<file path="config.mk">
export PLATFORM = asap7
export DESIGN_NAME = ser_par_conv
export DESIGN_NICKNAME = d
export VERILOG_FILES = /design/src/rtl/ser_par_pkg.sv /design/src/rtl/ser_par_bitcnt.sv /design/src/rtl/ser_par_conv.sv
export SDC_FILE = /design/constraint.sdc
export NUM_CORES = 1
export LEC_CHECK = 0
export BUFFER_PORTS_ARGS = -buffer_cell BUFx2_ASAP7_75t_R
export CORE_AREA = 1 1 5.1 5.3
export CORNER = TC
export DETAILED_ROUTE_END_ITERATION = 10
export DIE_AREA = 0 0 6.1 6.3
export PLACE_DENSITY = 0.74
export SLEW_MARGIN = 10
export SYNTH_ARGS = -nofsm -noshare
export SYNTH_HDL_FRONTEND = slang
export SYNTH_SLANG_ARGS = --single-unit
export TNS_END_PERCENT = 1
</file>
<file path="constraint.sdc">
# times in ps, capacitances in fF
create_clock -name clk -period 170 [get_ports clk]
set_clock_uncertainty 10 [all_clocks]
set_input_delay 8.5 -clock clk [delete_from_list [all_inputs] [get_ports clk]]
set_output_delay 8.5 -clock clk [all_outputs]
set_load 5 [all_outputs]
</file>
<file path="src/rtl/ser_par_pkg.sv">
// Shared definitions for the detector threshold serial-to-parallel converter.
package ser_par_pkg;

  localparam int unsigned SOGLIA_W = 12;

  typedef logic signed [SOGLIA_W-1:0] soglia_t;

endpackage

</file>
<file path="src/rtl/ser_par_bitcnt.sv">
// Word-boundary counter: pulses done for one cycle after the edge completing each WIDTH-bit word.
module ser_par_bitcnt
  import ser_par_pkg::*;
#(
  parameter int unsigned WIDTH = SOGLIA_W
) (
  input  logic clk,
  input  logic rst,
  input  logic en,
  output logic done
);

  localparam int unsigned CW = $clog2(WIDTH + 1);

  logic [CW-1:0] cnt;
  logic          wrap;

  always_comb begin
    wrap = en && (cnt == CW'(WIDTH - 1));
  end

  always_ff @(posedge clk or negedge rst) begin
    if (!rst) begin
      cnt  <= '0;
      done <= 1'b0;
    end else begin
      done <= wrap;
      if (en) begin
        cnt <= wrap ? '0 : cnt + 1'b1;
      end
    end
  end

endmodule

</file>
<file path="src/rtl/ser_par_conv.sv">
// Serial-to-parallel threshold loader, MSB first; soglia is the live shift register.
// Define SER_PAR_VALID_EN to add the soglia_valid word-complete pulse.
module ser_par_conv
  import ser_par_pkg::*;
#(
  parameter int unsigned WIDTH = SOGLIA_W
) (
  input  logic                    clk,
  input  logic                    rst,
  input  logic                    enable,
  input  logic                    din,
`ifdef SER_PAR_VALID_EN
  output logic                    soglia_valid,
`endif
  output logic signed [WIDTH-1:0] soglia
);

  if (WIDTH < 2) begin : g_width_check
    $error("ser_par_conv: WIDTH must be >= 2");
  end

  always_ff @(posedge clk or negedge rst) begin
    if (!rst) begin
      soglia <= '0;
    end else if (enable) begin
      soglia <= {soglia[WIDTH-2:0], din};
    end
  end

`ifdef SER_PAR_VALID_EN
  ser_par_bitcnt #(
    .WIDTH(WIDTH)
  ) u_bitcnt (
    .clk (clk),
    .rst (rst),
    .en  (enable),
    .done(soglia_valid)
  );
`endif

endmodule

</file>
* Yosys cells after proc, flatten, opt, wreduce, memory -nomap -nowiden
Index checks and enable logic that the tools add are counted.
** Word-level totals
- Input port bits :: 4
- Bits in registers :: 12
- Word-level logic and storage cells :: 1
- Output and inout port bits :: 12

* Logic depth before layout (Yosys ltp)
Gate-level depths: netlist of the first run.
- Word-level depth :: 0
- Mapped depth :: 4
- Gate-level depth less buffers :: 2

* Worst setup path before layout of the first run
No wires, ideal clock.
- Path type :: reg2reg
- From :: register soglia[10] (netlist name)
- To :: register soglia[10]
- Stages on the path, launching flop included :: 3
- Required time :: 141.0 ps
- Clock period less this slack :: 152.7 ps
- Arrival :: 123.7 ps
- Setup time :: 19.0 ps
- Buffers on the path :: 0
- Slack :: 17.3 ps
- Path through :: DFFASRHQNx1 > INVx1 > OA21x2
** RTL lines
- end signal, assigned :: line ser_par_conv.sv:26 : soglia <= {soglia[WIDTH-2:0], din};
- end, declared :: line ser_par_conv.sv:15 : output logic signed [WIDTH-1:0] soglia

* Final worst setup path of the first run
- From :: register soglia[6]
- To :: output port soglia[6]
No word-level cell between the ends.

==> results of run 1 <==
worst min-delay path by stage:
stage | startpoint | to | cells past startpoint
final | rst | soglia[0] | 4
after global routing | rst | soglia[1] | 4
after CTS | rst | soglia[4] | 4
after detailed placement | rst | soglia[4] | 1
after global placement | rst | soglia[4] | 1
after floorplan | rst | soglia[0] | 0
stage by stage:
stage | util (%) | instances
global route | 66.0 | 116
global placement | 59.9 | 105
finish | 66.0 | 116
floorplan | - | 63
CTS | 64.9 | 114
detailed placement | 59.9 | 105
critical path, cell delays in order (launching register included):
cell	delay, ps
DFFASRHQNx1	66
INVx1	18
BUFx3	26
placed cells by master, fill, tap and decap left out:
master	n
OA21x2	11
DFFASRHQNx1	12
NOR2x1	1
TIEHIx1	12
NAND2x1	11
BUFx3	13
INVx1	12
AO21x1	1
BUFx2	13
cell type report:
type	count	area (µm²)
Clock buffer	3	0.219
Tie cell	12	0.525
Timing Repair Buffer	23	1.87
Multi-Input combinational cell	24	2.26
Inverter	12	0.525
Sequential cell	12	4.55
Tap cell	30	0.875
Fill cell	89	5.58
cell families after synthesis:
family	count (synthesis)
AO/OA/AOI/OAI	12
buffers and inverters	15
flip-flops	12
other	1
AND/OR/NAND/NOR	12
what timing repair did:
item	4_1_cts	5_1_grt
hold endpoints to repair	13	0
hold buffers	5	0
pin swaps	0	0
gates resized for setup	10	0
setup buffers	1	2
endpoints found under the setup margin	11	10
layer usage:
layer | vias up | part of all wire [%] | track usage, %
M1 | 208 | - | -
M2 | 274 | 36 | 9.10
M3 | 32 | 49 | 7.57
M4 | 13 | 8.5 | 2.41
M5 | 0 | 5.1 | 2.18
M6 | 0 | 0 | 0
M7 | - | 0 | 0
power by group:
part           leakage (nW)  internal [mW]  switching, mW
logic                  4.95         0.0356         0.0454
clock network         0.205         0.0182         0.0245
registers              2.32         0.0907        0.00787
==> metrics.sh, run 1 <==
POST_SYNTH_AND_OR_NAND_NOR_AREA_FRACTION_PCT=13.3
AVERAGE_CELL_AREA_AFTER_SYNTHESIS_UM2=0.151
MAIN_COMBINATIONAL_CELL_FAMILY_BY_AREA_AFTER_SYNTHESIS='compound AO/OA/AOI/OAI gates'
TIMING.FINAL.WS_SETUP_PS=1.87
DIE_WIDTH_UM=6.10
TIMING.FINAL.CRIT_PERIOD_PS=168
CP_DATA_REQUIRED_TIME_PS=152
WORST_SETUP_PATH_STARTPOINT='soglia[6]'
LAYOUT_WORST_PATH_CYCLE_SHARE_PCT=98.9
GLOBAL_ROUTE.USAGE.TOTAL_PCT=4.27
CTS-ROOT-TO-SINK-BUFFERS=2
POWER.DENSITY_mW_PER_MM2=20600
YOSYSWARNINGS=1
STATUS='finished, final reports clean'
NETLIST_TOP_CELLS_AREA='DFFASRHQNx1 58%, OA21x2 14%, NAND2x1 12%'
FLOORPLAN.DIE.HEIGHT_UM=6.30
CRITICALPATHCATEGORY='flip-flop to output pin'
TNS_PS=0
CRITICAL_PATH.STARTPOINT_TYPE='flip-flop'
TIMING.MAX_CAP.VIOLATIONS=0
FINAL_LAYOUT_SIZE_SUFFIX_GT1_SHARE_PCT=43.0
GRT_PASS1_WL_UM=205
YS_TYPES=10
CTS-BUFFERS-INSERTED=3
MAXSLEWVIOLCOUNT=0
WORSTPATHMAXFANOUT=2
DETAIL-ROUTE-ANTENNA-NETS=0
COUNT_OF_MAPPED_CELLS_OUT_OF_SYNTHESIS=52
GLOBALROUTE.TOTALOVERFLOW=0
TIMING.RR.END='soglia[1]'
REGMOSTFLOPS='soglia'
WORSTREG2REGSTART='soglia[0]'
PLACEMENT.CELL_AREA_UM2=9.83
R2R_SLACK_PS=20
CRIT_ARRIVAL_PS=150
PLACE_HPWL_UM=88
STDCELL_AREA_UM2=10.8
FIN_NETS=92
SYNTH_FLOP_CELL='DFFASRHQNx1'
SETUP-VIOLATIONS-FINAL=0
AREAGROWTHSYNTHTOFINISH_PCT=37.4
DETAIL_ROUTE.ITER0.VIOLATIONS=5
ROUTED_WIRELENGTH_UM=117
STARTING_DENSITY_PCT=48.0
RSZ0062_AT_GRT='yes'
YS_FF_LATCH=12
WORST_R2R_PATH_DEPTH=3
NUM_VIAS=527
ROUTED_VIA_DENSITY=4.54
SYNTH_TOP_AREA_SHARE_PCT=57.8
PIN_COUNT_OF_THE_BIGGEST_NET_ENTERING_GLOBAL_ROUTING=25
NUMCLOCKSINKS=12
STATIC-LEAKAGE-POWER_nW=7.48
CTS-HTREE-LEVELS=1
P_TOTAL_uW=222
REG_TOP3='soglia x12'
CTSROOTBUFFERMASTER='BUFx2'
CORE_AREA_UM2=16.4
MAXIMUM_CLOCK_FREQUENCY_GHz=5.95
SYNTHARSTFLOPSHARE_PCT=100
POST_SYNTH_INSTANCE_AREA_UM2=7.87
FIRST_GLOBAL_VIAS=505
M2_LENGTH_UM=42
VDD_DROP_MAX_mV=4.93
CTS.CLK_SLEW.WORST_PATHS_PS=20
DPL_WORST_SLACK_PS=28.6
ANTENNA_CELLS_INSERTED=0
NUMBER_OF_FLIP_FLOPS_UNDER_THE_LARGEST_REGISTER_NAME=12
SETUP.WORST_PATH.END_CLASS='output pin'
CAPTURE_POINT_OF_THE_CRITICAL_PATH='soglia[6]'
TIMING_HOLD_VIOLATIONS_FINAL=0
DR.PASS1.ITERS=2
SYNTH_COMPOUND_GATE_AREA_SHARE_PCT=15.4
MIN-DELAY-PATH-CLASS='primary input to async pin'
DRC=0
CLKLATENCYLATEPIN_PS=39
CLOCK_TREE_FROM_TRITONCTS='built'
SLEW_AT_THE_PIN_CLOSEST_TO_ITS_MAX_SLEW_LIMIT_PS=101
M3_LAYER_WIRE_LENGTH_IN_THE_ROUTED_DESIGN_UM=57
NUM_IO_PINS=16
FINALHOLDWORSTSLACK_PS=2.69
SYNTH_COMMON_CELLS='12 x DFFASRHQNx1, 12 x INVx1, 11 x NAND2x1, 11 x OA21x2'
WL_PER_CELL_UM=1.01
POST_SYNTHESIS_ADDER_CELL_AREA_FRACTION_PCT=0
ROUTE.M4.WL_UM=10
CELL_TYPE_CONTRIBUTING_THE_MOST_TOTAL_CELL_AREA_AFTER_SYNTHESIS='DFFASRHQNx1'
YOSYSSEQAREASHARE_PCT=57.8
FINALWEIGHTEDCONGESTION=0.480
DESIGN.DIE.AREA_UM2=38.4
ROW_COUNT=15
MAXSLEWHEADROOM_PCT=68.5
PORTBUFFERS=15
SYNTH_XOR_AREA_SHARE_PCT=0
Note: power is estimated with default switching activity, not from simulation.
==> run 2: changes to the inputs <==
--- a/config.mk
+++ b/config.mk
@@ -10,6 +10,7 @@
 export CORNER = TC
 export DETAILED_ROUTE_END_ITERATION = 10
 export DIE_AREA = 0 0 6.1 6.3
+export HOLD_SLACK_MARGIN = 6.0
 export PLACE_DENSITY = 0.74
 export SLEW_MARGIN = 10
 export SYNTH_ARGS = -nofsm -noshare
==> run 2 against run 1 <==
  * Clock-buffer cell count unchanged
  * First-iteration DRC count grew 80%
  * Utilization rose by 0.44 points
  * Largest power group unchanged
  * Maximum frequency hardly changed
  * Critical path depth stayed put
  * Worst hold slack better by 8.0 ps
  * Critical path type unchanged
==> metrics.sh, run 2 (synthesis results as in run 1) <==
NUMBER_OF_FLIP_FLOPS_UNDER_THE_LARGEST_REGISTER_NAME=12
SLEW_AT_THE_PIN_CLOSEST_TO_ITS_MAX_SLEW_LIMIT_PS=101
CTS-HTREE-LEVELS=1
PIN_COUNT_OF_THE_BIGGEST_NET_ENTERING_GLOBAL_ROUTING=25
SLOWEST_DELAY_PS=65
CP_DATA_REQUIRED_TIME_PS=152
PLACE_HPWL_UM=88
CRITICAL_PATH.STARTPOINT_TYPE='flip-flop'
ANTENNA_CELLS_INSERTED=0
NUM_VIAS=531
DPL_WORST_SLACK_PS=28.6
GRT_PASS1_WL_UM=205
DETAIL-ROUTE-ANTENNA-NETS=0
FIN_NETS=93
CORE_AREA_UM2=16.4
CRIT_ARRIVAL_PS=150
NUM_IO_PINS=16
LAYOUT_WORST_PATH_CYCLE_SHARE_PCT=99.0
CRITICAL-PATH-TOP-DELAY-FAMILY='flip-flops'
STARTING_DENSITY_PCT=48.0
STATUS='finished, final reports clean'
TNS_PS=0
CTSROOTBUFFERMASTER='BUFx2'
FIRST_GLOBAL_VIAS=503
FINAL_COMMON_CELL='BUFx2'
TIMING.FINAL.CRIT_PERIOD_PS=168
FLOORPLAN.DIE.HEIGHT_UM=6.30
DESIGN.DIE.AREA_UM2=38.4
NUMCLOCKSINKS=12
DIE_WIDTH_UM=6.10
SETUP.WORST_PATH.END_CLASS='output pin'
CRITICALPATHCATEGORY='flip-flop to output pin'
MAXSLEWHEADROOM_PCT=68.5
TIMING_HOLD_VIOLATIONS_FINAL=0
GLOBAL_ROUTE.USAGE.TOTAL_PCT=4.27
WL_PER_CELL_UM=1.00
MAXSLEWVIOLCOUNT=0
RSZ0062_AT_GRT='yes'
REG_TOP3='soglia x12'
GLOBALROUTE.TOTALOVERFLOW=0
STATIC-LEAKAGE-POWER_nW=7.55
ROUTED_VIA_DENSITY=4.54
TIMING.FINAL.WS_SETUP_PS=1.71
AREAGROWTHSYNTHTOFINISH_PCT=38.3
CTS.CLK_SLEW.WORST_PATHS_PS=20
FINALWEIGHTEDCONGESTION=0.480
ROUTED_WIRELENGTH_UM=117
MIN-DELAY-PATH-CLASS='primary input to flip-flop'
SETUP-VIOLATIONS-FINAL=0
DRC=0
P_TOTAL_uW=223
DR.PASS1.ITERS=2
WORSTPATHMAXFANOUT=2
POWER.DENSITY_mW_PER_MM2=20500
DETAIL_ROUTE.ITER0.VIOLATIONS=9
MAXIMUM_CLOCK_FREQUENCY_GHz=5.94
CLKLATENCYLATEPIN_PS=39
WORSTPATHBUFFERINVERTERCOUNT=2
TIMING.MAX_CAP.VIOLATIONS=0
REGMOSTFLOPS='soglia'
FILLER_CELL_COUNT=89
UTILIZATION_OF_THE_CORE_AFTER_ROUTING_PCT=66.4
VDD_DROP_MAX_mV=4.94
CTS-BUFFERS-INSERTED=3
ROW_COUNT=15
FINAL_LAYOUT_SIZE_SUFFIX_GT1_SHARE_PCT=43.7
LAYOUT.CELLS.MOST_COMMON_LIST='14 x BUFx2, 13 x BUFx3, 12 x INVx1, 12 x DFFASRHQNx1, 12 x TIEHIx1'
CTS-ROOT-TO-SINK-BUFFERS=2
CRITICAL_PATH.CELL_CHAIN='INVx1 > BUFx3'
TIMING.CRITICAL_PATH.SLOWEST_STAGE_CELL='DFFASRHQNx1'
CLOCK_TREE_FROM_TRITONCTS='built'
PORTBUFFERS=15
## run 2: cell types whose count changed in the layout (fill, tap and decap cells not counted), sizes merged
cell and delta:
BUF +1
## run 2: worst paths after layout
kind / to / cells past startpoint / startpoint / slack (ps)
max: soglia[4] / 2 / soglia[4] / 2
min reg2reg: soglia[8] / 2 / soglia[7] / 59
min in group asynchronous: soglia[2] / 5 / rst / 17
max in group asynchronous: soglia[9] / 5 / rst / 114
max reg2reg: soglia[1] / 3 / soglia[0] / 20
min: soglia[10] / 3 / enable / 11
## run 2: per-layer routing
metal | up-vias | GRT usage [%] | routed length, µm
M6 | 0 | 0 | 0
M5 | 0 | 1.74 | 5
M2 | 274 | 9.21 | 43
M3 | 34 | 7.81 | 58
M7 | - | 0 | 0
M1 | 210 | - | -
M4 | 13 | 2.41 | 11
## run 2: area by class of cell
cell class | instances | area (µm²) | share of cell area, %
Tap cell | 30 | 0.875 | 8.03
Tie cell | 12 | 0.525 | 4.82
Multi-Input combinational cell | 24 | 2.26 | 20.7
Timing Repair Buffer | 24 | 1.94 | 17.8
Clock buffer | 3 | 0.219 | 2.01
Sequential cell | 12 | 4.55 | 41.8
Inverter | 12 | 0.525 | 4.82
## run 2: tightest hold or removal path, delay by kind of cell
family / cells / cell delay, ps
AOI/OAI and AO/OA: 1 / 15
buffers and inverters: 1 / 37
and+or+nand+nor: 1 / 13
## run 2: repair_timing
item / in CTS / in global routing
hold buffers: 6 / 0
endpoints found under the setup margin: 11 / 10
setup buffers: 1 / 2
hold endpoints to repair: 13 / 0
resized for setup: 10 / 0
## run 2: through the flow
stage          hold WS (ps)  instances  instance area (µm²)
3_5_place_dp           3.80        105                 9.83
5_1_grt                11.1        117                 10.9
6_report               10.7        117                 10.9
3_3_place_gp           3.36        105                 9.83
4_1_cts                10.3        115                 10.7
2_1_floorplan         -22.7         63                 8.35
## run 2: power breakdown
group          internal (mW)  switching (mW)  total [mW]
Clock                 0.0182          0.0246      0.0428
Sequential            0.0907         0.00787      0.0986
Combinational         0.0359          0.0456      0.0815
Total                  0.145          0.0781       0.223
==> run 3: changes to the inputs <==
==> constraint.sdc (replaced) <==
# times in ps, capacitances in fF
create_clock -name clk -period 160 [get_ports clk]
set_clock_uncertainty 10 [all_clocks]
set_input_delay 8 -clock clk [delete_from_list [all_inputs] [get_ports clk]]
set_output_delay 8 -clock clk [all_outputs]
set_load 5 [all_outputs]
==> run 3 against run 2 <==
  * The flow now finishes with violations (negative setup slack)
  * Critical path depth unchanged
  * Setup slack worse by 12 ps
  * Highest routed layer unchanged
  * Die area unchanged
==> metrics.sh, run 3 (synthesis results as in run 1) <==
STATUS='complete, but fails checks'
VIOLATIONS='negative setup slack'
MULTIINPUTGATEAREA_UM2=2.26
CLOCK_TREE_FROM_TRITONCTS='built'
STATIC-LEAKAGE-POWER_nW=8.33
R2R_SLACK_PS=6
M2_LENGTH_UM=46
SETUP.WORST_PATH.END_CLASS='output pin'
SEQCELLAREA_UM2=4.55
TIMING_HOLD_VIOLATIONS_FINAL=0
CLKLATENCYLATEPIN_PS=41
CRITICALPATHCATEGORY='flip-flop to output pin'
GLOBALROUTE.TOTALOVERFLOW=0
DR.PASS1.ITERS=2
PWR-SHARE-CLK_PCT=26.1
TIMING.MAX_CAP.VIOLATIONS=0
NUMCLOCKSINKS=12
FINAL_LAYOUT_SIZE_SUFFIX_GT1_SHARE_PCT=46.7
WL_PER_CELL_UM=1.07
PIN_COUNT_OF_THE_BIGGEST_NET_ENTERING_GLOBAL_ROUTING=25
NUM_VIAS=556
CTS-HTREE-LEVELS=1
FIN_NETS=97
PLACE_HPWL_UM=84.7
ROUTED_VIA_DENSITY=4.56
MIN-DELAY-PATH-CLASS='primary input to flip-flop'
SWITCHING_POWER_uW=88.5
AREAGROWTHSYNTHTOFINISH_PCT=45.4
DETAIL_ROUTE.ITER0.VIOLATIONS=11
FINALHOLDWORSTSLACK_PS=7.74
NUM_IO_PINS=16
FINAL_COMMON_CELL='BUFx3'
WORST_MIN_PATH_START='enable'
ROW_COUNT=15
DESIGN.DIE.AREA_UM2=38.4
WORSTPATHMAXFANOUT=2
TNS_PS=-79.5
DETAIL-ROUTE-ANTENNA-NETS=0
MIN_DELAY_PATH_DEPTH=3
LAYOUT.CELLS.MOST_COMMON_LIST='19 x BUFx3, 12 x INVx1, 12 x BUFx2, 12 x DFFASRHQNx1, 12 x TIEHIx1'
INT_POWER_uW=180
GLOBAL_ROUTE.USAGE.TOTAL_PCT=4.60
FILLER_CELL_COUNT=93
CTS.CLK_SLEW.WORST_PATHS_PS=23
DRC=0
FIRST_GLOBAL_VIAS=532
POWER.DENSITY_mW_PER_MM2=23400
PORTBUFFERS=15
RSZ0062_AT_GRT='yes'
ROUTED_WIRELENGTH_UM=131
LAYOUT_WORST_PATH_CYCLE_SHARE_PCT=106
FLOORPLAN.DIE.HEIGHT_UM=6.30
STARTING_DENSITY_PCT=48.0
TIMING.RR.END='soglia[1]'
MAXSLEWVIOLCOUNT=0
ANTENNA_CELLS_INSERTED=0
TIMING.FINAL.WS_SETUP_PS=-10.1
WORST_R2R_PATH_DEPTH=3
WORSTREG2REGSTART='soglia[0]'
POWER_FRAC_COMB_PCT=35.1
CORE_AREA_UM2=16.4
CTS-ROOT-TO-SINK-BUFFERS=2
DPL_WORST_SLACK_PS=19.5
REGMOSTFLOPS='soglia'
FINALWEIGHTEDCONGESTION=0.486
MAXSLEWHEADROOM_PCT=67.5
NUMBER_OF_FLIP_FLOPS_UNDER_THE_LARGEST_REGISTER_NAME=12
GRT_PASS1_WL_UM=217
CRIT_ARRIVAL_PS=152
VDD_DROP_MAX_mV=5.27
TIMING.FINAL.CRIT_PERIOD_PS=170
CRITICAL_PATH.STARTPOINT_TYPE='flip-flop'
MIN_TO='soglia[2]'
CTSROOTBUFFERMASTER='BUFx2'
MAXIMUM_CLOCK_FREQUENCY_GHz=5.88
POWER.SHARE.SEQUENTIAL_PCT=38.8
DIE_WIDTH_UM=6.10
NET_SWITCHING_FRACTION_OF_THE_POWER_PCT=33.0
M3_LAYER_WIRE_LENGTH_IN_THE_ROUTED_DESIGN_UM=64
ROUTE.M4.WL_UM=12
REG_TOP3='soglia x12'
CTS-BUFFERS-INSERTED=3
CP_DATA_REQUIRED_TIME_PS=142
SETUP-VIOLATIONS-FINAL=11
P_TOTAL_uW=268
SLEW_AT_THE_PIN_CLOSEST_TO_ITS_MAX_SLEW_LIMIT_PS=104
==> run 3: worst max-delay path, stage by stage, from the launching register on <==
cell         delay, ps
DFFASRHQNx1         67
INVx1               18
BUFx3               26
==> run 3: routing by layer <==
metal | track usage, % | part of all wire, %
M3 | 8.46 | 49
M7 | 0 | 0
M4 | 2.41 | 9.2
M6 | 0 | 0
M5 | 2.72 | 6.1
M2 | 9.22 | 35
==> run 3: what timing repair did <==
action,4_1_cts,5_1_grt
gates resized for setup,12,0
setup buffers,7,0
endpoints found under the hold margin,13,0
hold buffers,6,0
setup endpoints to repair,12,12
==> run 3: power groups by stage <==
stage	clock network (mW)	logic (mW)	registers, mW
6_report	0.0701	0.0942	0.104
3_5_place_dp	0	0.0744	0.108
4_1_cts	0.0692	0.0945	0.104
5_1_grt	0.0726	0.0977	0.105
2_1_floorplan	0	0.0584	0.107
3_3_place_gp	0	0.0743	0.108
==> run 3: worst max path at each step <==
stage | startpoint | end | depth (start not counted)
finish | soglia[2] | soglia[2] | 2
global route | soglia[2] | soglia[2] | 2
CTS | soglia[2] | soglia[2] | 2
detailed placement | soglia[0] | soglia[1] | 2
global placement | enable | soglia[7] | 3
floorplan | soglia[10] | soglia[10] | 2
==> run 3: per-stage QoR <==
| step | utilization [%] | std cells | cell area (µm²) |
|---|---|---|---|
| 2_1_floorplan | - | 63 | 8.35 |
| 3_3_place_gp | 59.9 | 105 | 9.83 |
| 3_5_place_dp | 59.9 | 105 | 9.83 |
| 4_1_cts | 69.8 | 122 | 11.4 |
| 5_1_grt | 69.8 | 122 | 11.4 |
| 6_report | 69.8 | 122 | 11.4 |
==> run 3: cell type report <==
type	count	share of cell area [%]
Clock buffer	4	3.44
Inverter	12	4.59
Multi-Input combinational cell	24	19.7
Sequential cell	12	39.7
Tap cell	30	7.64
Tie cell	12	4.59
Timing Repair Buffer	28	20.3
